File: src/rtl/sram_port_arbiter.sv
// Shares port 0 of an OpenRAM-style single-port sram macro between two requesters.
// Every macro input is registered, so a command accepted at posedge T is sampled
// by the macro at T+1 and accessed at negedge T+1. Read data is captured at T+2
// and returned to the issuing requester as a one-cycle response pulse.
module sram_port_arbiter #(
    parameter int unsigned ADDR_WIDTH = 13,
    parameter int unsigned DATA_WIDTH = 32,
    parameter int unsigned NUM_WMASKS = 4,
    parameter int unsigned FIXED_PRIO = 0
) (
    input  logic                  clock,
    input  logic                  reset_n,

    input  logic                  req0_valid,
    output logic                  req0_ready,
    input  logic                  req0_we,
    input  logic [ADDR_WIDTH-1:0] req0_addr,
    input  logic [DATA_WIDTH-1:0] req0_wdata,
    input  logic [NUM_WMASKS-1:0] req0_wmask,
    output logic                  rsp0_valid,
    output logic [DATA_WIDTH-1:0] rsp0_rdata,

    input  logic                  req1_valid,
    output logic                  req1_ready,
    input  logic                  req1_we,
    input  logic [ADDR_WIDTH-1:0] req1_addr,
    input  logic [DATA_WIDTH-1:0] req1_wdata,
    input  logic [NUM_WMASKS-1:0] req1_wmask,
    output logic                  rsp1_valid,
    output logic [DATA_WIDTH-1:0] rsp1_rdata,

    output logic                  csb0,
    output logic                  web0,
    output logic [NUM_WMASKS-1:0] wmask0,
    output logic [ADDR_WIDTH-1:0] addr0,
    output logic [DATA_WIDTH-1:0] din0,
    input  logic [DATA_WIDTH-1:0] dout0
);

    // Round-robin pointer: 0 means req0 wins the next tie, 1 means req1 wins it.
    logic rrPtr_q, rrPtr_d;

    logic grant0, grant1, handshake;
    logic                  selId;
    logic                  selWe;
    logic [ADDR_WIDTH-1:0] selAddr;
    logic [DATA_WIDTH-1:0] selWdata;
    logic [NUM_WMASKS-1:0] selWmask;

    logic                  csb0_q, csb0_d;
    logic                  web0_q, web0_d;
    logic [NUM_WMASKS-1:0] wmask0_q, wmask0_d;
    logic [ADDR_WIDTH-1:0] addr0_q, addr0_d;
    logic [DATA_WIDTH-1:0] din0_q, din0_d;

    // Stage 1 tracks the command the macro is sampling, stage 2 the one whose data is on dout0.
    logic tag1Valid_q, tag1Id_q, tag1We_q;
    logic tag2Valid_q, tag2Id_q, tag2We_q;

    logic                  rsp0Valid_q, rsp0Valid_d;
    logic                  rsp1Valid_q, rsp1Valid_d;
    logic [DATA_WIDTH-1:0] rsp0Rdata_q, rsp0Rdata_d;
    logic [DATA_WIDTH-1:0] rsp1Rdata_q, rsp1Rdata_d;

    // Grant from current valids and pointer; nothing is granted while in reset.
    always_comb begin
        grant0 = 1'b0;
        grant1 = 1'b0;
        if (reset_n) begin
            if (req0_valid && (!req1_valid || (FIXED_PRIO != 0) || !rrPtr_q)) begin
                grant0 = 1'b1;
            end else if (req1_valid) begin
                grant1 = 1'b1;
            end
        end
    end

    assign handshake  = grant0 | grant1;
    assign req0_ready = grant0;
    assign req1_ready = grant1;

    // Select the winning requester's command fields.
    always_comb begin
        selId    = grant1;
        selWe    = req0_we;
        selAddr  = req0_addr;
        selWdata = req0_wdata;
        selWmask = req0_wmask;
        if (grant1) begin
            selWe    = req1_we;
            selAddr  = req1_addr;
            selWdata = req1_wdata;
            selWmask = req1_wmask;
        end
    end

    // The pointer moves away from whoever was just accepted.
    always_comb begin
        rrPtr_d = rrPtr_q;
        if (grant0) begin
            rrPtr_d = 1'b1;
        end else if (grant1) begin
            rrPtr_d = 1'b0;
        end
    end

    // Next macro command: idle deselects, while address and data hold their last values.
    always_comb begin
        csb0_d   = 1'b1;
        web0_d   = 1'b1;
        wmask0_d = '0;
        addr0_d  = addr0_q;
        din0_d   = din0_q;
        if (handshake) begin
            csb0_d   = 1'b0;
            web0_d   = ~selWe;
            wmask0_d = selWe ? selWmask : '0;
            addr0_d  = selAddr;
            din0_d   = selWdata;
        end
    end

    // Response pulse for the tag leaving stage 2; read data is held until that requester's next response.
    always_comb begin
        rsp0Valid_d = tag2Valid_q && !tag2Id_q;
        rsp1Valid_d = tag2Valid_q &&  tag2Id_q;
        rsp0Rdata_d = rsp0Rdata_q;
        rsp1Rdata_d = rsp1Rdata_q;
        if (rsp0Valid_d) begin
            rsp0Rdata_d = tag2We_q ? '0 : dout0;
        end
        if (rsp1Valid_d) begin
            rsp1Rdata_d = tag2We_q ? '0 : dout0;
        end
    end

    // Arbiter pointer and registered macro inputs.
    always_ff @(posedge clock or negedge reset_n) begin
        if (!reset_n) begin
            rrPtr_q  <= 1'b0;
            csb0_q   <= 1'b1;
            web0_q   <= 1'b1;
            wmask0_q <= '0;
            addr0_q  <= '0;
            din0_q   <= '0;
        end else begin
            rrPtr_q  <= rrPtr_d;
            csb0_q   <= csb0_d;
            web0_q   <= web0_d;
            wmask0_q <= wmask0_d;
            addr0_q  <= addr0_d;
            din0_q   <= din0_d;
        end
    end

    // Tag pipeline and response registers; reset drops anything in flight.
    always_ff @(posedge clock or negedge reset_n) begin
        if (!reset_n) begin
            tag1Valid_q <= 1'b0;
            tag1Id_q    <= 1'b0;
            tag1We_q    <= 1'b0;
            tag2Valid_q <= 1'b0;
            tag2Id_q    <= 1'b0;
            tag2We_q    <= 1'b0;
            rsp0Valid_q <= 1'b0;
            rsp1Valid_q <= 1'b0;
            rsp0Rdata_q <= '0;
            rsp1Rdata_q <= '0;
        end else begin
            tag1Valid_q <= handshake;
            tag1Id_q    <= selId;
            tag1We_q    <= selWe;
            tag2Valid_q <= tag1Valid_q;
            tag2Id_q    <= tag1Id_q;
            tag2We_q    <= tag1We_q;
            rsp0Valid_q <= rsp0Valid_d;
            rsp1Valid_q <= rsp1Valid_d;
            rsp0Rdata_q <= rsp0Rdata_d;
            rsp1Rdata_q <= rsp1Rdata_d;
        end
    end

    assign csb0       = csb0_q;
    assign web0       = web0_q;
    assign wmask0     = wmask0_q;
    assign addr0      = addr0_q;
    assign din0       = din0_q;
    assign rsp0_valid = rsp0Valid_q;
    assign rsp1_valid = rsp1Valid_q;
    assign rsp0_rdata = rsp0Rdata_q;
    assign rsp1_rdata = rsp1Rdata_q;

endmodule

File: config.mk
export PLATFORM = ihp-sg13g2
export DESIGN_NAME = sram_port_arbiter
export DESIGN_NICKNAME = d
export VERILOG_FILES = /design/src/rtl/sram_port_arbiter.sv
export SDC_FILE = /design/constraint.sdc
export NUM_CORES = 1
export LEC_CHECK = 0
export ABC_AREA = 1
export BUFFER_PORTS_ARGS = -buffer_cell sg13g2_buf_2
export CAP_MARGIN = 0
export CORE_MARGIN = 18
export CORE_UTILIZATION = 44
export CTS_CLUSTER_SIZE = 7
export DETAILED_ROUTE_END_ITERATION = 8
export PLACE_DENSITY = 0.77
export SYNTH_ARGS = -nofsm -noshare
export SYNTH_HDL_FRONTEND = slang
export SYNTH_SLANG_ARGS = --single-unit
File: constraint.sdc
create_clock -name clock -period 0.88 [get_ports clock]
set_input_delay 0.132 -clock clock [delete_from_list [all_inputs] [get_ports clock]]
set_output_delay 0.132 -clock clock [all_outputs]
set_load 0.02 [all_outputs]
== Word level (Yosys, flattened, before mapping) ==
Cells that the tools add are included.

* RAM bits: 0
* Logic and storage cells: 42
* Memories: 0
* Flip-flop bits (word level): 124
* Input port bits: 136
* Output and inout bits: 119
* ROM bits: 0
* Latch bits: 0

* Magnitude comparators: 0
* Add/subtract/negate cells: 0
* Shift operators: 0
* Div/mod/pow operators: 0
* Muxes and demuxes: 16
* $mul: 0
* Bitwise logic cells: 2
* Reduce and logical (&&, ||, !) cells: 8
* Equal/unequal tests: 0

{| class="wikitable"
|+ Operator list
! kind !! count
|-
| 32-bit 2-to-1 mux || 2
|-
| 13-bit 2-to-1 mux || 1
|-
| 4-bit 2-to-1 mux || 3
|-
| 1-bit 2-to-1 mux || 10
|-
| 1-bit logical AND || 3
|-
| 1-bit logical NOT || 3
|-
| 2-bit nonzero test || 1
|-
| 1-bit logical OR || 1
|-
| 1-bit NOT || 1
|-
| 1-bit bitwise OR || 1
|}

== Depth between registers and ports, before layout ==
Gate-level depths: netlist of run 1.

* Depth after elaboration: 8
* Gate-level depth with buffers: 9

== Worst setup path before layout of run 1 ==
Ideal clock, no wire load.

* Path kind: flip-flop to flip-flop
* Start: register rrPtr_q
* End: register rrPtr_q
* Cell stages (with the launch flop): 7
* Path buffers: 2
* Setup time: 0.118 ns
* Data arrival time: 0.722 ns
* Path slack: 0.040 ns
* Cells stage by stage: dfrbpq_1 > nand2_2 > nand2_2 > buf_8 > buf_2 > nor2_1 > a21o_1

* Word-level cells in the longest chain between the ends: 6
* Elaborated cells between the ends (all ways): 9

{| class="wikitable"
|+ RTL lines
! element !! line !! RTL
|-
| start, declared || 41 || <nowiki>logic rrPtr_q, rrPtr_d;</nowiki>
|-
| start signal, assigned || 147 || <nowiki>rrPtr_q <= rrPtr_d;</nowiki>
|-
| 1-bit logical NOT (*) || 70 || <nowiki>if (req0_valid && (!req1_valid || (FIXED_PRIO != 0) || !rrPtr_q)) begin</nowiki>
|-
| 1-bit logical OR (*) || 70 ||
|-
| 1-bit logical AND (*) || 70 ||
|-
| 1-bit 2-to-1 mux (*) || 70 ||
|-
| 1-bit 2-to-1 mux (*) || 69 || <nowiki>if (reset_n) begin</nowiki>
|-
| named net req0_ready || 15 || <nowiki>output logic req0_ready,</nowiki>
|-
| 1-bit 2-to-1 mux / 2-bit nonzero test (equally long branches) || -- ||
|}

The timed path passes the listed nets; every way through them passes the cells marked *.
A chain may end at the register's enable or synchronous reset.

== Worst setup path after layout of run 1 ==
* Start: register rrPtr_q
* End: output req1_ready

* Word-level cells in the longest chain between the ends: 5

{| class="wikitable"
|+ RTL lines
! element !! line !! RTL
|-
| 1-bit logical NOT || 70 ||
|-
| 1-bit logical OR || 70 ||
|-
| 1-bit logical AND || 70 ||
|-
| 1-bit 2-to-1 mux || 70 ||
|-
| 1-bit 2-to-1 mux || 69 ||
|-
| end, declared || 24 || <nowiki>output logic req1_ready,</nowiki>
|}

Every way passes these cells.

==> results of run 1 <==
[power groups by stage]
stage	logic, mW	registers, mW	clock network (mW)
finish	2.70	8.99	7.48
global route	2.89	9.06	7.85
CTS	2.68	9.00	7.54
detailed placement	2.59	9.04	0
global placement	2.57	9.02	0
floorplan	0.820	9.45	0
[kinds of logic after synthesis]
kind of cell | after synthesis | share of synthesized area
simple gates | 284 | 0.232
compound gates | 2 | 0.00263
mux | 64 | 0.112
flops | 124 | 0.587
buf+inv | 96 | 0.0653
[flip-flops by register name (all words and copies together), names as in the netlist, 4 cells and up]
name,flops
rsp1_rdata,32
addr0,13
wmask0,4
din0,32
rsp0_rdata,32
[what timing repair did]
action	in CTS	in global routing
hold endpoints to repair	4	0
setup buffers	11	5
pin swaps	1	3
cloned	0	0
setup endpoints to repair	51	51
hold buffers	4	0
resized for setup	25	10
[stage by stage]
stage,util,setup TNS (ns),std cells,area [um2]
global route,0.666,-8.21,948,15400
floorplan,-,0,570,10300
global placement,0.582,-3.39,880,13400
CTS,0.660,-2.95,944,15200
finish,0.666,-5.13,948,15400
detailed placement,0.582,-4.97,880,13400
[cell type report]
| class | count | area [um2] | area share |
|---|---|---|---|
| clock buffer | 49 | 1500 | 0.0979 |
| clock inverter | 4 | 21.8 | 0.00142 |
| inverter | 58 | 332 | 0.0216 |
| multi-input combinational | 350 | 3600 | 0.234 |
| sequential | 124 | 6080 | 0.395 |
| timing repair buffer | 363 | 3840 | 0.250 |
[synthesized netlist by cell type, types with 2 or more instances]
| master | instances | area share |
|---|---|---|
| dfrbpq_1 | 124 | 0.59 |
| nand2b_1 | 45 | 0.039 |
| mux2_1 | 64 | 0.11 |
| nand2_2 | 5 | 0.0053 |
| nor2b_1 | 37 | 0.032 |
| inv_2 | 2 | 0.0014 |
| inv_1 | 56 | 0.029 |
| buf_4 | 5 | 0.0070 |
| nand3_1 | 96 | 0.084 |
| buf_1 | 17 | 0.012 |
| buf_2 | 15 | 0.013 |
| nand2_1 | 100 | 0.070 |
[how the worst min path moves through the flow]
stage | to | slack, ns
global route | din0[7] | 0.009
CTS | addr0[1] | 0.0009
detailed placement | tag2Valid_q | 0.19
floorplan | tag2Id_q | 0.18
finish | wmask0[2] | 0.01
global placement | tag2Valid_q | 0.19
[worst reg2reg max path, stage by stage (launching register included)]
cell      delay [ns]
dfrbpq_2        0.19
nand2_2         0.05
nand2_2         0.05
nand2_2         0.06
buf_8           0.09
buf_1           0.08
buf_8           0.08
buf_8           0.08
buf_8           0.07
nand2b_1        0.04
nand3_1         0.10
nand2_1         0.06
[metal layers]
| layer | wire [um] | global-route usage | vias up |
|---|---|---|---|
| Metal1 | - | - | 2691 |
| Metal2 | 12800 | 0.226 | 2252 |
| Metal3 | 12100 | 0.159 | 97 |
| Metal4 | 585 | 0.000624 | 2 |
| Metal5 | 2 | 0 | - |
==> impl_metrics.env, run 1 <==
export IMPL_status="complete, but fails checks"
export IMPL_violations="max-fanout violations, negative setup slack"
export IMPL_fin_crit_ns=1.09
export IMPL_cts_root_buf="buf_8"
export IMPL_fmax_mhz=917
export IMPL_crit_buf_inv=4
export IMPL_die_area_um2=35800
export IMPL_hold_violations=0
export IMPL_tightest_slew_ns=0.231
export IMPL_h_tree_depth=5
export IMPL_pwr_density_cell_nw_per_um2=1250
export IMPL_synth_cell_area_um2=10300
export IMPL_hold_path_depth=4
export IMPL_initial_core_util=0.448
export IMPL_hold_worst_slack_ns=0.0118
export IMPL_clock_latency_ns=0.36
export IMPL_pwr_share_seq=0.469
export IMPL_antenna_found_initial=0
export IMPL_ys_warn_count=1
export IMPL_dp_hpwl_mm=20.0
export IMPL_cp_required_ns=0.75
export IMPL_mostFrequentLayoutCell="buf_2"
export IMPL_finClkSkew_ns=0.0123
export IMPL_p_leak_nw=633
export IMPL_synth_area_per_cell_um2=18.1
export IMPL_rows=40
export IMPL_critical_path_startpoint="rrPtr_q"
export IMPL_power_internal_mw=15.4
export IMPL_antenna_cells=0
export IMPL_cts_buffers=49
export IMPL_ios=255
export IMPL_pwr_share_clk=0.390
export IMPL_core_area_um2=23100
export IMPL_gr_usage_all_layers=0.0946
export IMPL_cts_buffer_depth=3
export IMPL_routed_wirelength_mm=25.5
export IMPL_first_global_vias=5320
export IMPL_gr_total_overflow=0
export IMPL_drcViolationCount=0
export IMPL_min_delay_path_class="primary input to flip-flop"
export IMPL_clock_sinks=124
export IMPL_critPathArrivalTime_ns=0.96
export IMPL_cts_tree="built"
export IMPL_taps=0
export IMPL_rsz0062_at_grt="true"
export IMPL_routedWlPerCell_um=26.9
export IMPL_crit_type="flip-flop to primary output"
export IMPL_cp_cell_sequence="nand2_2 -> nand2_2 -> nand2_2 -> buf_8 -> buf_16 -> inv_8 -> buf_16"
export IMPL_cp_depth=7
export IMPL_swShare=0.196
export IMPL_r2r_start="rrPtr_q"
export IMPL_mostFrequentLayoutCells="buf_2 (269), dfrbpq_1 (123), nand2_1 (100)"
export IMPL_syn_num_nets=706
export IMPL_vias=5042
export IMPL_critical_path_max_fanout=3
export IMPL_ys_seq_area_frac=0.587
export IMPL_slew_headroom=0.908
export IMPL_reg2reg_to="din0[28]"
export IMPL_synth_seq_cells=124
export IMPL_grt_max_degree=17
export IMPL_drt_initial_drc_count=230
export IMPL_critPathCapture="req1_ready"
export IMPL_cts_clk_slew_worst_paths_ns=0.02
export IMPL_comb_power_share=0.141
export IMPL_synth_distinct_cells=16
export IMPL_ant_nets=0
export IMPL_dpl_worst_slack_ns=-0.0934
export IMPL_critPathTopFamily="buffers and inverters"
export IMPL_setup_ws_ns=-0.211
export IMPL_via_per_inst=5.32
export IMPL_totalPowerFinal_mw=19.2
export IMPL_critical_path_slowest_cell="dfrbpq_2"
export IMPL_ir_worst_vdd_v=0.0185
export IMPL_max_stage_delay_ns=0.19
export IMPL_grt_pass1_wl_mm=38.4
export IMPL_critPathCaptureType="primary output"
export IMPL_regToRegSetupSlack_ns=-0.19
export IMPL_slew_violations=0
export IMPL_gp_congestion=0.599
export IMPL_fin_crit_sh=1.24
export IMPL_worstHoldStart="req0_wmask[2]"
export IMPL_drv_fanout=1
export IMPL_final_layout_size_suffix_gt1_frac=0.395
export IMPL_port_buffers=254
export IMPL_cp_common_cell="nand2_2"
export IMPL_rr_worst_depth=11
export IMPL_fp_dieW_um=189
export IMPL_switchingPower_mw=3.76
export IMPL_drt_pass1_iter_count=4
export IMPL_synth_ff_type="dfrbpq_1"
export IMPL_area_growth_pct=48.6
export IMPL_die_height_um=189
export IMPL_nets=1082
export IMPL_drv_cap=0
export IMPL_setup_viol=46
export IMPL_critical_path_startpoint_type="flip-flop"
export IMPL_synthCells=570
export IMPL_layout_filler_cells=1055
Power figures use the tool's default switching activity.
==> inputs of run 2 (changes only) <==
- ABC_CLOCK_PERIOD_IN_PS: default -> 880
- CTS_BUF_LIST: default -> sg13g2_buf_2 sg13g2_buf_4 sg13g2_buf_8
==> impl_metrics.env, run 2 (same netlist as run 1, synthesis figures left out) <==
export IMPL_status="complete, but fails checks"
export IMPL_violations="max-fanout violations, negative setup slack"
export IMPL_cts_buffer_depth=3
export IMPL_via_per_inst=5.29
export IMPL_multiInputGateArea_um2=3600
export IMPL_clock_sinks=124
export IMPL_slew_violations=0
export IMPL_setup_ws_ns=-0.153
export IMPL_hold_buffers=0
export IMPL_dp_hpwl_mm=20.0
export IMPL_min_delay_path_class="primary input to flip-flop"
export IMPL_regToRegSetupSlack_ns=-0.14
export IMPL_slew_headroom=0.907
export IMPL_gr_total_overflow=0
export IMPL_mostFrequentLayoutCells="buf_2 (271), dfrbpq_1 (123), nand2_1 (100)"
export IMPL_ios=255
export IMPL_antenna_found_initial=0
export IMPL_die_height_um=189
export IMPL_port_buffers=254
export IMPL_design_area_um2=15100
export IMPL_drt_pass1_iter_count=4
export IMPL_cts_tree="built"
export IMPL_dpl_worst_slack_ns=-0.0934
export IMPL_cts_root_buf="buf_8"
export IMPL_critPathArrivalTime_ns=0.90
export IMPL_fin_crit_sh=1.17
export IMPL_first_global_vias=5278
export IMPL_final_layout_size_suffix_gt1_frac=0.401
export IMPL_finClkSkew_ns=0.00612
export IMPL_routed_wirelength_mm=25.4
export IMPL_gp_congestion=0.599
export IMPL_nets=1078
export IMPL_cp_required_ns=0.75
export IMPL_cts_clk_slew_worst_paths_ns=0.02
export IMPL_drt_initial_drc_count=198
export IMPL_area_growth_pct=45.9
export IMPL_gr_usage_all_layers=0.0938
export IMPL_fmax_mhz=968
export IMPL_drcViolationCount=0
export IMPL_crit_type="flip-flop to primary output"
export IMPL_grt_pass1_wl_mm=38.0
export IMPL_core_area_um2=23100
export IMPL_h_tree_depth=5
export IMPL_grt_max_degree=17
export IMPL_tightest_slew_ns=0.232
export IMPL_critPathCaptureType="primary output"
export IMPL_totalPowerFinal_mw=17.6
export IMPL_placed_area_um2=13400
export IMPL_taps=0
export IMPL_setup_tns_ns=-2.63
export IMPL_routedWlPerCell_um=26.9
export IMPL_cts_buffers=49
export IMPL_pwr_density_cell_nw_per_um2=1170
export IMPL_ant_nets=0
export IMPL_ir_worst_vdd_v=0.0165
export IMPL_setup_viol=39
export IMPL_initial_core_util=0.448
export IMPL_vias=4998
export IMPL_p_leak_nw=641
export IMPL_antenna_cells=0
export IMPL_drv_cap=0
export IMPL_fp_dieW_um=189
export IMPL_clock_latency_ns=0.30
export IMPL_mostFrequentLayoutCell="buf_2"
export IMPL_die_area_um2=35800
export IMPL_drv_fanout=1
export IMPL_critical_path_max_fanout=3
export IMPL_critical_path_startpoint_type="flip-flop"
export IMPL_hold_violations=0
export IMPL_rsz0062_at_grt="true"
export IMPL_fin_crit_ns=1.03
export IMPL_final_seq_area_um2=6080
export IMPL_rows=40
export IMPL_layout_filler_cells=1078
==> run 2: cell types whose count changed in the layout (fill, tap and decap cells not counted) <==
cell           before  now
buf_8              59   76
buf_16             20    7
buf_1              46   41
dlygate4sd3_1       4    0
buf_2             269  271
buf_4              14   13
==> run 2: repair_timing <==
item / 4_1_cts / 5_1_grt
setup buffers: 10 / 4
endpoints found under the setup margin: 53 / 51
resized for setup: 26 / 23
endpoints found under the hold margin: 0 / 0
pin swaps: 1 / 3
==> run 2: report_power, final <==
group	internal [mW]	switching [mW]
Sequential	8.70	0.291
Clock	4.07	1.85
Combinational	1.35	1.37
==> run 2: critical path, cell delays in order, from the launching register on <==
cell and delay (ns):
dfrbpq_2 0.19, nand2_2 0.05, nand2_2 0.06, nand2_2 0.06, buf_8 0.09, buf_16 0.07, inv_8 0.03, buf_16 0.06
==> run 2: routing by layer <==
layer | share of wire | GRT usage | up-vias | routed length, um
Metal1 | - | - | 2674 | -
Metal2 | 0.51 | 0.224 | 2235 | 12800
Metal3 | 0.48 | 0.158 | 89 | 12000
Metal4 | 0.018 | 0 | 0 | 462
Metal5 | 0 | 0 | - | 0
==> run 2: through the flow <==
step,cells,hold WS [ns],utilization
after global placement,880,0.185,0.582
after CTS,940,0.0565,0.642
after floorplan,570,0.184,-
after detailed placement,880,0.185,0.582
final,944,0.0680,0.654
after global routing,944,0.0571,0.654
==> run 2: final cells by class <==
type | count | share of cell area
inverter | 58 | 0.0220
sequential | 124 | 0.403
clock inverter | 4 | 0.00144
multi-input combinational | 350 | 0.239
timing repair buffer | 359 | 0.259
clock buffer | 49 | 0.0766
==> run 2: final timing paths <==
kind                             endpoint  depth (start not counted)     startpoint
min in group asynchronous       wmask0[2]                          2        reset_n
max in group asynchronous  rsp0_rdata[14]                          4        reset_n
min reg2reg                   tag2Valid_q                          0    tag1Valid_q
min                             wmask0[0]                          4  req0_wmask[0]
max reg2reg                      din0[16]                         11        rrPtr_q
max                            req1_ready                          7        rrPtr_q
==> inputs of run 3 (changes only) <==
- ABC_AREA: 1 -> default
- PLACE_DENSITY: 0.77 -> 0.76
- TNS_END_PERCENT: default -> 50
==> impl_metrics.env, run 3 <==
export IMPL_synth_distinct_cells=20
export IMPL_synth_seq_cells=124
export IMPL_gr_usage_all_layers=0.0938
export IMPL_vias=5563
export IMPL_synth_ff_type="dfrbpq_1"
export IMPL_rows=40
export IMPL_placed_area_um2=13500
export IMPL_setup_viol=11
export IMPL_rsz0062_at_grt="true"
export IMPL_max_stage_delay_ns=0.20
export IMPL_setup_ws_ns=-0.0596
export IMPL_clock_sinks=124
export IMPL_synthTopCellsByCount="dfrbpq_1 (124), o21ai_1 (115), nand2_1 (68), inv_1 (52), a22oi_1 (50)"
export IMPL_min_delay_path_class="primary input to flip-flop"
export IMPL_final_layout_size_suffix_gt1_frac=0.397
export IMPL_r2r_start="rrPtr_q"
export IMPL_synthCells=597
export IMPL_first_global_vias=5755
export IMPL_cp_required_ns=0.75
export IMPL_drv_cap=0
export IMPL_slew_headroom=0.908
export IMPL_via_per_inst=5.59
export IMPL_grt_max_degree=17
export IMPL_cp_common_cell="buf_8"
export IMPL_pwr_density_cell_nw_per_um2=1190
export IMPL_synth_area_per_cell_um2=17.8
export IMPL_nets=1130
export IMPL_taps=0
export IMPL_tightest_slew_ns=0.232
export IMPL_syn_num_nets=733
export IMPL_critPathCaptureType="primary output"
export IMPL_design_area_um2=15100
export IMPL_fin_crit_ns=0.940
export IMPL_critPathTopFamily="flip-flops"
export IMPL_grt_pass1_wl_mm=39.4
export IMPL_h_tree_depth=5
export IMPL_mostFrequentLayoutCells="buf_2 (288), dfrbpq_1 (123), o21ai_1 (115)"
export IMPL_drv_fanout=1
export IMPL_hold_violations=0
export IMPL_cts_tree="built"
export IMPL_cp_cell_sequence="nor2b_2 -> buf_8 -> nor2_2 -> buf_8"
export IMPL_dp_hpwl_mm=21.2
export IMPL_port_buffers=254
export IMPL_die_height_um=191
export IMPL_drcViolationCount=0
export IMPL_ios=255
export IMPL_slew_violations=0
export IMPL_drt_pass1_iter_count=4
export IMPL_synthTopCellsByArea="dfrbpq_1 (57%), o21ai_1 (9.8%), a22oi_1 (5.1%), nand2_1 (4.6%), buf_8 (4.4%)"
export IMPL_routedWlPerCell_um=26.9
export IMPL_totalPowerFinal_mw=17.9
export IMPL_layout_filler_cells=1143
export IMPL_synth_most_common_cell="dfrbpq_1"
export IMPL_finClkSkew_ns=0.0115
export IMPL_fmax_mhz=1060
export IMPL_gr_total_overflow=0
export IMPL_antenna_cells=0
export IMPL_critPathArrivalTime_ns=0.81
export IMPL_fp_dieW_um=191
export IMPL_critical_path_startpoint="rrPtr_q"
export IMPL_cts_root_buf="buf_8"
export IMPL_dpl_worst_slack_ns=-0.205
export IMPL_core_area_um2=23400
export IMPL_ir_worst_vdd_v=0.0111
export IMPL_clock_latency_ns=0.30
export IMPL_critical_path_startpoint_type="flip-flop"
export IMPL_drt_initial_drc_count=301
export IMPL_antenna_found_initial=0
export IMPL_ant_nets=0
export IMPL_initial_core_util=0.454
export IMPL_violations="max-fanout violations, negative setup slack"
export IMPL_die_area_um2=36700
export IMPL_cts_clk_slew_worst_paths_ns=0.02
export IMPL_fin_crit_sh=1.07
export IMPL_cts_buffers=49
export IMPL_area_growth_pct=41.7
export IMPL_crit_buf_inv=2
export IMPL_p_leak_nw=662
export IMPL_critical_path_max_fanout=4
export IMPL_mostFrequentLayoutCell="buf_2"
export IMPL_worstHoldStart="req0_wdata[17]"
export IMPL_cts_buffer_depth=3
export IMPL_ys_seq_area_frac=0.571
export IMPL_status="complete, but fails checks"
export IMPL_crit_type="flip-flop to primary output"
export IMPL_ys_warn_count=1
export IMPL_gp_congestion=0.597
export IMPL_critical_path_slowest_cell="dfrbpq_2"
export IMPL_synth_cell_area_um2=10600
export IMPL_yosys_area_top_type="dfrbpq_1"
export IMPL_routed_wirelength_mm=26.8
export IMPL_synth_top_cell_area_share=0.571
[run 3: kinds of logic (layout without fill, tap and decap cells)]
kind of cell,count (synthesis),in the layout,synth area share
compound gates,210,210,0.192
buf+inv,106,505,0.113
flops,124,124,0.571
simple gates,157,157,0.124
[run 3: what timing repair did]
action / in CTS / in global routing
endpoints found under the setup margin: 4 / 64
endpoints found under the hold margin: 3 / 15
hold buffers: 3 / 15
setup buffers: 4 / 3
pin swaps: 2 / 0
resized for setup: 8 / 10
[run 3: layout make-up]
cell class / instances / area [um2] / share of cell area
clock buffer: 49 / 1160 / 0.0767
clock inverter: 4 / 21.8 / 0.00144
inverter: 52 / 283 / 0.0188
multi-input combinational: 367 / 3370 / 0.223
sequential: 124 / 6080 / 0.403
timing repair buffer: 400 / 4170 / 0.277
[run 3: final timing paths]
check	endpoint	cells past startpoint	slack, ns
setup / recovery	req1_ready	4	-0.06
hold / removal	din0[17]	3	0.01
setup reg to reg	wmask0[0]	6	-0.03
hold reg to reg	tag2We_q	0	0.19
max in group asynchronous	rsp0_rdata[3]	4	0.30
min in group asynchronous	rrPtr_q	2	0.17
[run 3: stage by stage]
step | hold slack [ns] | instances | setup TNS [ns] | util
2_1_floorplan | 0.184 | 597 | 0 | -
3_3_place_gp | 0.184 | 917 | -0.877 | 0.574
3_5_place_dp | 0.184 | 918 | -3.02 | 0.574
4_1_cts | 0.0000790 | 978 | -0.761 | 0.630
5_1_grt | 0.000263 | 996 | -1.84 | 0.643
6_report | 0.0140 | 996 | -0.178 | 0.643
[run 3: report_power, final]
group,internal (mW),switching (mW)
sequential,8.70,0.305
combinational,1.32,1.62
clock,4.07,1.88
[run 3: worst register-to-register path: stages (launching register included)]
cell      delay [ns]
dfrbpq_2        0.20
nor2b_2         0.08
buf_8           0.09
buf_1           0.12
buf_8           0.11
o21ai_1         0.08
a22oi_1         0.09
[run 3: layer usage]
metal   global-route usage  wire length [um]  up-vias
Metal5                   0                 0        -
Metal4                   0               529        0
Metal3               0.161             12500      114
Metal2               0.221             13700     2548
Metal1                   -                 -     2901
